==> config.mk <==
export PLATFORM = ihp-sg13g2
export DESIGN_NAME = scale_round_controller
export DESIGN_NICKNAME = d
export VERILOG_FILES = /design/src/rtl/scale_round_controller.sv
export SDC_FILE = /design/constraint.sdc
export NUM_CORES = 1
export LEC_CHECK = 0
export BUFFER_PORTS_ARGS = -buffer_cell sg13g2_buf_2
export CAP_MARGIN = 20
export CORE_MARGIN = 17
export CORE_UTILIZATION = 35
export DETAILED_ROUTE_END_ITERATION = 12
export PLACE_DENSITY_LB_ADDON = 0.15
export REMOVE_ABC_BUFFERS = 1
export SYNTH_ARGS = -nofsm -noshare
export SYNTH_HDL_FRONTEND = slang
export SYNTH_SLANG_ARGS = --single-unit
==> constraint.sdc <==
create_clock -name clk -period 1.31 [get_ports clk]
set_clock_uncertainty 0.1 [all_clocks]
set_input_delay 0.1965 -clock clk [delete_from_list [all_inputs] [get_ports clk]]
set_output_delay 0.1965 -clock clk [all_outputs]
set_load 0.05 [all_outputs]
==> src/rtl/scale_round_controller.sv <==
// rtl/scale_round_controller.sv - multi-round scaler/detector frame sequencer (optional macro: SCALE_EARLY_EXIT_EN)
module scale_round_controller #(
    parameter int NUM_ROUNDS    = 18,
    parameter int SETTLE_CYCLES = 2
) (
    input  logic       clk,
    input  logic       rst_n,
    input  logic       start,
    input  logic       abort,
    input  logic       scaler_end,
    input  logic       det_finish,
    input  logic       face_detect,
    output logic       scaler_en,
    output logic [4:0] round_scale,
    output logic       busy,
    output logic       done,
    output logic       face_found
);

    typedef enum logic [2:0] {
        S_IDLE  = 3'd0,
        S_CLEAR = 3'd1,
        S_SCAN  = 3'd2,
        S_DRAIN = 3'd3,
        S_NEXT  = 3'd4,
        S_DONE  = 3'd5
    } state_t;

    localparam logic [4:0] LAST_ROUND  = 5'(NUM_ROUNDS - 1);
    localparam logic [3:0] SETTLE_LAST = 4'(SETTLE_CYCLES - 1);

    state_t     state;
    state_t     state_d;
    logic [3:0] settle_cnt;
    logic [3:0] settle_cnt_d;
    logic [4:0] round_d;
    logic       face_d;
    logic       scaler_en_d;
    logic       busy_d;
    logic       done_d;
    logic       last_round;
    logic       early_exit;

    assign last_round = (round_scale == LAST_ROUND);

`ifdef SCALE_EARLY_EXIT_EN
    // A face in any finished round makes the remaining scales pointless.
    assign early_exit = face_found;
`else
    assign early_exit = 1'b0;
`endif

    // State and all outputs are registered together so they always agree.
    always_ff @(posedge clk or negedge rst_n) begin
        if (!rst_n) begin
            state       <= S_IDLE;
            settle_cnt  <= 4'd0;
            round_scale <= 5'd0;
            face_found  <= 1'b0;
            scaler_en   <= 1'b0;
            busy        <= 1'b0;
            done        <= 1'b0;
        end else begin
            state       <= state_d;
            settle_cnt  <= settle_cnt_d;
            round_scale <= round_d;
            face_found  <= face_d;
            scaler_en   <= scaler_en_d;
            busy        <= busy_d;
            done        <= done_d;
        end
    end

    // Next-state selection; abort overrides every other transition.
    always_comb begin
        state_d = state;
        if (abort && (state != S_IDLE)) begin
            state_d = S_IDLE;
        end else begin
            case (state)
                S_IDLE: begin
                    if (start) state_d = S_CLEAR;
                end
                S_CLEAR: begin
                    if (settle_cnt == SETTLE_LAST) state_d = S_SCAN;
                end
                S_SCAN: begin
                    // An early det_finish is meaningless until the scaler has finished.
                    if (scaler_end) state_d = det_finish ? S_NEXT : S_DRAIN;
                end
                S_DRAIN: begin
                    if (det_finish) state_d = S_NEXT;
                end
                S_NEXT: begin
                    state_d = (last_round || early_exit) ? S_DONE : S_CLEAR;
                end
                S_DONE: begin
                    state_d = S_IDLE;
                end
                default: begin
                    state_d = S_IDLE;
                end
            endcase
        end
    end

    // Output values for the state being entered, loaded by the register above.
    always_comb begin
        settle_cnt_d = 4'd0;
        round_d      = round_scale;
        face_d       = face_found;
        scaler_en_d  = (state_d == S_SCAN) || (state_d == S_DRAIN);
        busy_d       = (state_d != S_IDLE);
        done_d       = (state_d == S_DONE);

        // Settle counter runs only while CLEAR is held; it is zero on entry.
        if ((state == S_CLEAR) && (state_d == S_CLEAR)) begin
            settle_cnt_d = settle_cnt + 4'd1;
        end

        // A new frame restarts the scale index and forgets old detections.
        if ((state == S_IDLE) && (state_d == S_CLEAR)) begin
            round_d = 5'd0;
            face_d  = 1'b0;
        end

        // Only NEXT->CLEAR advances the index, and that path excludes the last round.
        if ((state == S_NEXT) && (state_d == S_CLEAR)) begin
            round_d = round_scale + 5'd1;
        end

        // Detections count only while a round's windows are live.
        if (((state == S_SCAN) || (state == S_DRAIN)) && face_detect) begin
            face_d = 1'b1;
        end
    end

endmodule

==> results of run 1 <==
## area by class of cell
class | instances | area share, %
Timing Repair Buffer | 18 | 9.61
Inverter | 9 | 2.95
Clock inverter | 1 | 0.328
Sequential cell | 15 | 44.2
Clock buffer | 5 | 2.73
Multi-Input combinational cell | 65 | 40.2
## worst max-delay path: stages, from the launching register on
cell and delay (ns):
dfrbpq_1 0.22, or2_2 0.18, or2_1 0.21, o21ai_1 0.17, o21ai_1 0.10
## routing by layer
metal / up-vias / track usage [%]
Metal3: 28 / 6.31
Metal2: 327 / 10.3
Metal1: 370 / -
Metal5: - / 0
Metal4: 4 / 0.302
## metrics by stage
step	worst slack [ns]	area (um2)	hold WS, ns	std cells	utilization, %
floorplan	0.124	1450	0.152	89	-
global placement	0.256	1610	0.191	107	41.1
detailed placement	0.232	1610	0.199	107	41.1
CTS	0.217	1660	0.0667	113	42.4
global route	0.137	1660	0.0690	113	42.4
finish	0.201	1660	0.0805	113	42.4
## synth_stat cells (3+ instances only)
library cell | instances | area (um2)
dfrbpq_1 | 15 | 735
nor2_1 | 10 | 72.6
inv_1 | 9 | 49.0
o21ai_1 | 8 | 72.6
a22oi_1 | 5 | 54.2
nand2_1 | 5 | 36.3
nor3_1 | 5 | 45.4
nor2b_1 | 4 | 36.3
a21oi_1 | 3 | 27.2
nand3_1 | 3 | 27.2
## cell families (layout without fill, tap and decap cells)
logic type                after synthesis  after routing  synth area share, %
AOI/OAI and AO/OA                      19             19                 13.1
xor gates and xnor gates                3              3                 2.92
buffers and inverters                  11             33                 5.85
DFF                                    15             15                 49.3
muxes                                   1              1                 1.22
and+or+nand+nor                        42             42                 27.5
## registers in the layout, indices dropped and copies added (netlist names)
register     cells
state            3
busy             1
done             1
round_scale      5
face_found       1
settle_cnt       4
## path summary, 6_finish.rpt
kind	slack, ns	endpoint	cells after the start	startpoint
setup / recovery	0.20	round_scale[0]	4	state[0]
hold / removal	0.08	state[2]	2	abort
setup reg to reg	0.20	round_scale[0]	4	state[0]
hold reg to reg	0.22	face_found	2	face_found
max in group asynchronous	0.74	state[2]	2	rst_n
min in group asynchronous	0.16	face_found	1	rst_n
## power by group
part | internal [mW] | switching [mW] | total, mW
Clock | 0.0776 | 0.0991 | 0.177
Sequential | 0.726 | 0.0450 | 0.771
Combinational | 0.102 | 0.207 | 0.309
==> metrics.cfg, run 1 <==
[outcome]
outcome = finished, final reports clean

[drt]
wl_per_cell_um = 23.2
wl_metal2_mm = 1.38
drc = 0
dr_wl_metal4_um = 102
top_layer = Metal5
drtIter0Drc = 24
vias = 729
wl_mm = 2.62
ant_nets = 0
dr.pass1.iters = 4
wl_metal3_mm = 1.12
viasPerCell = 6.45

[critical_path]
setup.worst_path.start_class = flip-flop
critPathKind = reg2reg
crit_path_end_kind = flip-flop
arrival_ns = 1.06
critPathRequiredTime_ns = 1.26
cp_max_fo = 8

[pwr]
powerDensity_nw_per_um2 = 756
power.total_mw = 1.26
p_leak_nw = 145
ir_drop_uv = 2880

[synthesis]
synthCells = 91
avgSynthCellArea_um2 = 16.4
synth.yosys.seq_area_share_pct = 49.3
yosys_register_bits = 15
synth_area_um2 = 1490
ys_warn_count = 1
synth_cell_type_count = 26
synth_ff_type = dfrbpq_1

[placement]
place_hpwl_mm = 2.07
numPortBuffers = 15
gp_congestion = 0.450

[clocking]
cts_num_sinks = 15
cts_tree = done
ctsHoldBuffers = 0
cts_resized = 0
cts_setup_buffers = 0
cts_inserted_buffers = 5
clk_pin_slew_ns = 0.05
cts_buffer_depth = 2
clk_latency_ns = 0.18
h-tree-depth = 2
clockRootBuffer = buf_2

[cells_and_area]
regArea_um2 = 735
layout_common_cells = buf_2, dfrbpq_1, inv_1, nor2_1, o21ai_1
areaGrowthSynthToFinish_pct = 11.6
multi_input_area_um2 = 668
diodes = 0
nets = 121
fill_cells = 249
drive_gt1_share_pct = 23.0
final_common_cell = buf_2

[floorplan]
dieArea_um2 = 9850
rows = 16
start_util_pct = 38.0
ios = 16
dieHeight_um = 99.2
n_tap_cell = 0
die_w_um = 99.2
core_um2 = 3920

[timing]
tns_ns = 0
fin_crit_ns = 1.11
hold_viol_final = 0
drv_fanout = 0
finalCritPeriodShare_pct = 84.6
drv_slew = 0
grt_setup_unrepaired = false
setup_violations = 0
max_freq_mhz = 902
tightest_slew_ns = 0.243
relSlewSlack_pct = 90.3

[global_route]
overflow = 0
antenna_found_initial = 0
grt_use_total_pct = 4.10
grt_max_degree = 9
grt_pass1_wl_mm = 4.24
grt_pass1_vias = 760

[job]
drv_cap = 0

[worst_hold_path]
worst_hold_path_type = in2reg

Power figures use the tool's default switching activity.
==> inputs of run 2 (changes only) <==
- ABC_AREA: default -> 1
- clock period: 1.31 -> 1 ns (I/O delays scaled with it)
==> run 2 against run 1 <==
  * The flow now finishes with violations (setup timing)
  * Fmax decreased by 5.8%
  * Synthesized area shrank 8.3%
  * Worst hold slack improved by 0.026 ns
  * Non-clock buffer count grew 30
  * Power is 49% higher
  * Critical endpoint is now settle_cnt[1]
  * Highest routed layer is now Metal4
==> metrics.cfg, run 2 <==
[timing]
finalCritPeriodShare_pct = 118
setup_violations = 11
tightest_slew_ns = 0.161
grt_setup_unrepaired = true
tns_ns = -1.47
drv_fanout = 0
hold_viol_final = 0
setup_ws_ns = -0.178
fin_crit_ns = 1.18
max_freq_mhz = 849
relSlewSlack_pct = 93.6
drv_slew = 0

[pwr]
powerDensity_nw_per_um2 = 1000
p_leak_nw = 126
ir_drop_uv = 4990
power.total_mw = 1.87

[drt]
dr.pass1.iters = 4
drtIter0Drc = 46
wl_metal3_mm = 1.20
viasPerCell = 5.20
wl_mm = 2.50
vias = 743
wl_metal2_mm = 1.22
dr_wl_metal4_um = 83
wl_per_cell_um = 17.5
ant_nets = 0
top_layer = Metal4
drc = 0

[clocking]
cts_num_sinks = 15
clockRootBuffer = buf_2
cts_tree = done
clk_pin_slew_ns = 0.05
clk_latency_ns = 0.18
cts_buffer_depth = 2
cts_inserted_buffers = 5
h-tree-depth = 2

[cells_and_area]
regMostFlops = round_scale
nets = 151
largest_reg_flops = 5
layout_common_cells = buf_1, buf_2, nand2_1, dfrbpq_1, nand3_1
multi_input_area_um2 = 606
areaGrowthSynthToFinish_pct = 36.8
diodes = 0
fill_cells = 225
final_common_cell = buf_1
drive_gt1_share_pct = 29.4
finalNonFillerCells = 143
top_regs = round_scale x5, settle_cnt x4, state x3
regArea_um2 = 740

[synthesis]
synth.top_cell.area_share_pct = 53.8
synth_most_common_cell = nand2_1
synth.yosys.seq_area_share_pct = 53.8
ys_top_cells_by_area = dfrbpq_1, nand2_1, nand3_1
synthCells = 89
yosys_register_bits = 15
synth_cell_type_count = 20
yosysTopAreaCell = dfrbpq_1
synth_area_um2 = 1370
synth_ff_type = dfrbpq_1
ys_warn_count = 1
synth_commonest_cells = nand2_1, dfrbpq_1, nand3_1, nor2_1, inv_1
avgSynthCellArea_um2 = 15.4

[floorplan]
dieHeight_um = 96.5
die_w_um = 96.5
core_um2 = 3740
start_util_pct = 36.5
ios = 16
dieArea_um2 = 9310
rows = 16
n_tap_cell = 0

[critical_path]
crit_path_end_kind = flip-flop
slowest_delay_ns = 0.21
cpMaxStageDelayCell = dfrbpq_2
cp_max_fo = 4
setup.worst_path.start_class = flip-flop
worstPathCellList = nor2_2 > nand3_1 > nand2_2 > nor2_2 > nor3_2 > buf_1 > nand3_1 > a21oi_1
critPathRequiredTime_ns = 0.95
arrival_ns = 1.13
critPathKind = reg2reg

[global_route]
grt_max_degree = 9
overflow = 0
grt_pass1_wl_mm = 4.42
grt_use_total_pct = 4.42
antenna_found_initial = 0
grt_pass1_vias = 808

[placement]
gp_congestion = 0.492
place_inst = 131
numPortBuffers = 15
place_hpwl_mm = 1.93

[outcome]
violations = setup timing
outcome = finished, violations left

[worst_hold_path]
worst_hold_path_type = in2reg

[job]
drv_cap = 0

-- run 2: timing repair --
item	in CTS	in global routing
hold buffers	0	0
endpoints found under the hold margin	0	0
pin swaps	2	6
setup buffers	8	2
gates resized for setup	10	5
gates cloned	0	0
endpoints found under the setup margin	13	14
-- run 2: critical path, delay by kind of cell (launching register included) --
family	cells	cell delay, ns
AOI/OAI and AO/OA	1	0.10
buffers and inverters	1	0.10
DFF	1	0.21
and+or+nand+nor	6	0.54
-- run 2: report_power, final --
group	switching, mW	internal [mW]	total [mW]
Clock	0.133	0.102	0.235
Sequential	0.0384	0.958	0.996
Combinational	0.352	0.291	0.643
-- run 2: cell type report --
class	count	share of cell area (%)
Clock inverter	1	0.291
Clock buffer	5	2.43
Inverter	10	3.11
Timing Repair Buffer	48	22.1
Multi-Input combinational cell	64	32.4
Sequential cell	15	39.6
-- run 2: cells by family (layout without fill, tap and decap cells) --
| logic type | after synthesis | count (layout) | share of synthesized area (%) |
|---|---|---|---|
| and+or+nand+nor | 52 | 52 | 32.1 |
| DFF | 15 | 15 | 53.8 |
| buffers and inverters | 10 | 64 | 4.12 |
| AOI/OAI and AO/OA | 8 | 8 | 5.71 |
| xor gates and xnor gates | 4 | 4 | 4.25 |
-- run 2: routing by layer --
layer	up-vias	track usage, %
Metal1	405	-
Metal2	323	10.6
Metal3	15	7.45
Metal4	0	0
Metal5	-	0
-- run 2: worst paths after layout --
| kind | start | endpoint | slack, ns | cells past startpoint |
|---|---|---|---|---|
| worst max-delay path | state[1] | settle_cnt[1] | -0.18 | 8 |
| worst min-delay path | face_detect | face_found | 0.11 | 3 |
| worst max register to register | state[1] | settle_cnt[1] | -0.18 | 8 |
| worst min register to register | face_found | face_found | 0.23 | 1 |
| max in group asynchronous | rst_n | done | 0.49 | 2 |
| min in group asynchronous | rst_n | round_scale[4] | 0.13 | 1 |
-- run 2: metrics by stage --
| step | utilization, % | worst slack, ns | hold slack, ns | cell area (um2) |
|---|---|---|---|---|
| global placement | 45.6 | -0.242 | 0.207 | 1710 |
| floorplan | - | -0.368 | 0.147 | 1370 |
| CTS | 50.0 | -0.153 | 0.0975 | 1870 |
| detailed placement | 45.6 | -0.281 | 0.212 | 1710 |
| finish | 49.9 | -0.178 | 0.106 | 1870 |
| global route | 49.9 | -0.276 | 0.0956 | 1870 |
==> inputs of run 3 (changes only) <==
- SETUP_SLACK_MARGIN: default -> 0.5
==> run 3 against run 2 <==
  * The flow still finishes with violations (setup timing)
  * First-iteration DRC count is 26% lower
  * Sequential power hardly changed
  * Worst hold slack worse by 0.0037 ns
  * Final area is 17% higher
  * Power is 9.9% higher
  * Wire length is 12% higher
  * Global-route usage is 0.34 points higher
  * Critical path type unchanged
  * Highest routed layer unchanged
==> metrics.cfg, run 3 (synthesis results as in run 2) <==
[outcome]
outcome = finished, violations left
violations = setup timing

[placement]
place_inst = 131
place_hpwl_mm = 1.93
numPortBuffers = 15
gp_congestion = 0.492

[drt]
drtIter0Drc = 34
dr_wl_metal4_um = 59
viasPerCell = 5.20
dr.pass1.iters = 4
wl_mm = 2.79
drc = 0
wl_per_cell_um = 18.1
vias = 801
ant_nets = 0
wl_metal2_mm = 1.49
wl_metal3_mm = 1.24

[pwr]
power_frac_seq_pct = 49.1
internal-power_mw = 1.49
clockPowerShare_pct = 11.5
switching_power_mw = 0.569
switching_share_pct = 27.6
p_leak_nw = 117
powerDensity_nw_per_um2 = 943
power.total_mw = 2.06
p_comb_share_pct = 39.4
ir_drop_uv = 4940

[critical_path]
cp_max_fo = 6
critPathKind = reg2reg
crit_start = state[1]
reg2reg_depth = 10
r2r_start = state[1]
arrival_ns = 1.18
critPathRequiredTime_ns = 0.97
crit_path_end_kind = flip-flop
setup.worst_path.start_class = flip-flop

[cells_and_area]
areaGrowthSynthToFinish_pct = 59.8
largest_reg_flops = 5
diodes = 0
regMostFlops = round_scale
layout_common_cells = buf_1, buf_2, nand2_1, nand3_1, buf_8
top_regs = round_scale x5, settle_cnt x4, state x3
drive_gt1_share_pct = 34.4
finalNonFillerCells = 154
nets = 162
final_common_cell = buf_1

[clocking]
cts_buffer_depth = 2
clk_pin_slew_ns = 0.05
ctsHoldBuffers = 0
cts_tree = done
h-tree-depth = 2
clk_latency_ns = 0.18
cts_inserted_buffers = 5
cts_num_sinks = 15
clockRootBuffer = buf_2

[global_route]
grt_pass1_vias = 835
overflow = 0
antenna_found_initial = 0
grt_pass1_wl_mm = 4.80
grt_max_degree = 9
grt_use_total_pct = 4.76

[floorplan]
die_w_um = 96.5
start_util_pct = 36.5
core_um2 = 3740
dieHeight_um = 96.5
rows = 16
ios = 16
dieArea_um2 = 9310
n_tap_cell = 0

[worst_hold_path]
worst_hold_path_type = in2reg
whs_path_depth = 3
hold_start = face_detect

[timing]
finalCritPeriodShare_pct = 121
drv_slew = 0
tightest_slew_ns = 0.162
grt_setup_unrepaired = true
fin_crit_ns = 1.21
tns_ns = -2.05
setup_violations = 12
hold_viol_final = 0
relSlewSlack_pct = 93.5
max_freq_mhz = 824
setup_ws_ns = -0.214
drv_fanout = 0

[job]
drv_cap = 0

==> run 3: power by group through the flow <==
stage               clock network, mW  logic (mW)  registers [mW]
finish                          0.236       0.812            1.01
global route                    0.274       0.879            1.02
CTS                             0.245       0.767            1.01
detailed placement                  0       0.548           0.998
global placement                    0       0.552           0.994
floorplan                           0       0.242            1.09
==> run 3: per-layer routing <==
layer | up-vias | track usage (%) | part of all wire [%]
Metal1 | 427 | - | -
Metal3 | 14 | 7.69 | 44
Metal4 | 0 | 0 | 2.1
Metal2 | 360 | 11.9 | 53
Metal5 | - | 0 | 0
==> run 3: area by class of cell <==
| class | count | area [um2] |
|---|---|---|
| clock buffer | 5 | 45.4 |
| clock inverter | 1 | 5.44 |
| fill | 199 | 1560 |
| inverter | 10 | 58.1 |
| multi-input combinational | 64 | 610 |
| sequential | 15 | 749 |
| timing repair buffer | 59 | 715 |
==> run 3: what timing repair did <==
action                     in CTS  in global routing
pin swaps                       2                  6
setup endpoints to repair      27                 24
gates resized for setup        40                  8
hold endpoints to repair        0                  0
setup buffers                  11                  6
cloned                          0                  0
==> run 3: worst paths after layout <==
path / to / slack [ns]
setup reg to reg: round_scale[4] / -0.21
min in group asynchronous: round_scale[4] / 0.14
hold / removal: face_found / 0.10
setup / recovery: round_scale[4] / -0.21
hold reg to reg: round_scale[1] / 0.25
max in group asynchronous: done / 0.54
==> run 3: metrics by stage <==
stage               instance area [um2]  hold slack, ns  setup slack [ns]  utilization [%]
global placement                   1710           0.207            -0.242             45.6
detailed placement                 1710           0.212            -0.281             45.6
global route                       2180          0.0909            -0.288             58.3
finish                             2180           0.103            -0.214             58.3
floorplan                          1370           0.147            -0.368                -
CTS                                2110          0.0974            -0.152             56.4
==> run 3: worst max-delay path, stage by stage (launching register included) <==
cell	delay (ns)
dfrbpq_2	0.20
nor2_2	0.08
nand3_1	0.13
nand2_2	0.06
nor2_2	0.05
nor3_2	0.10
nand3_1	0.10
buf_4	0.11
inv_2	0.06
nand2_1	0.05
nand2_1	0.04
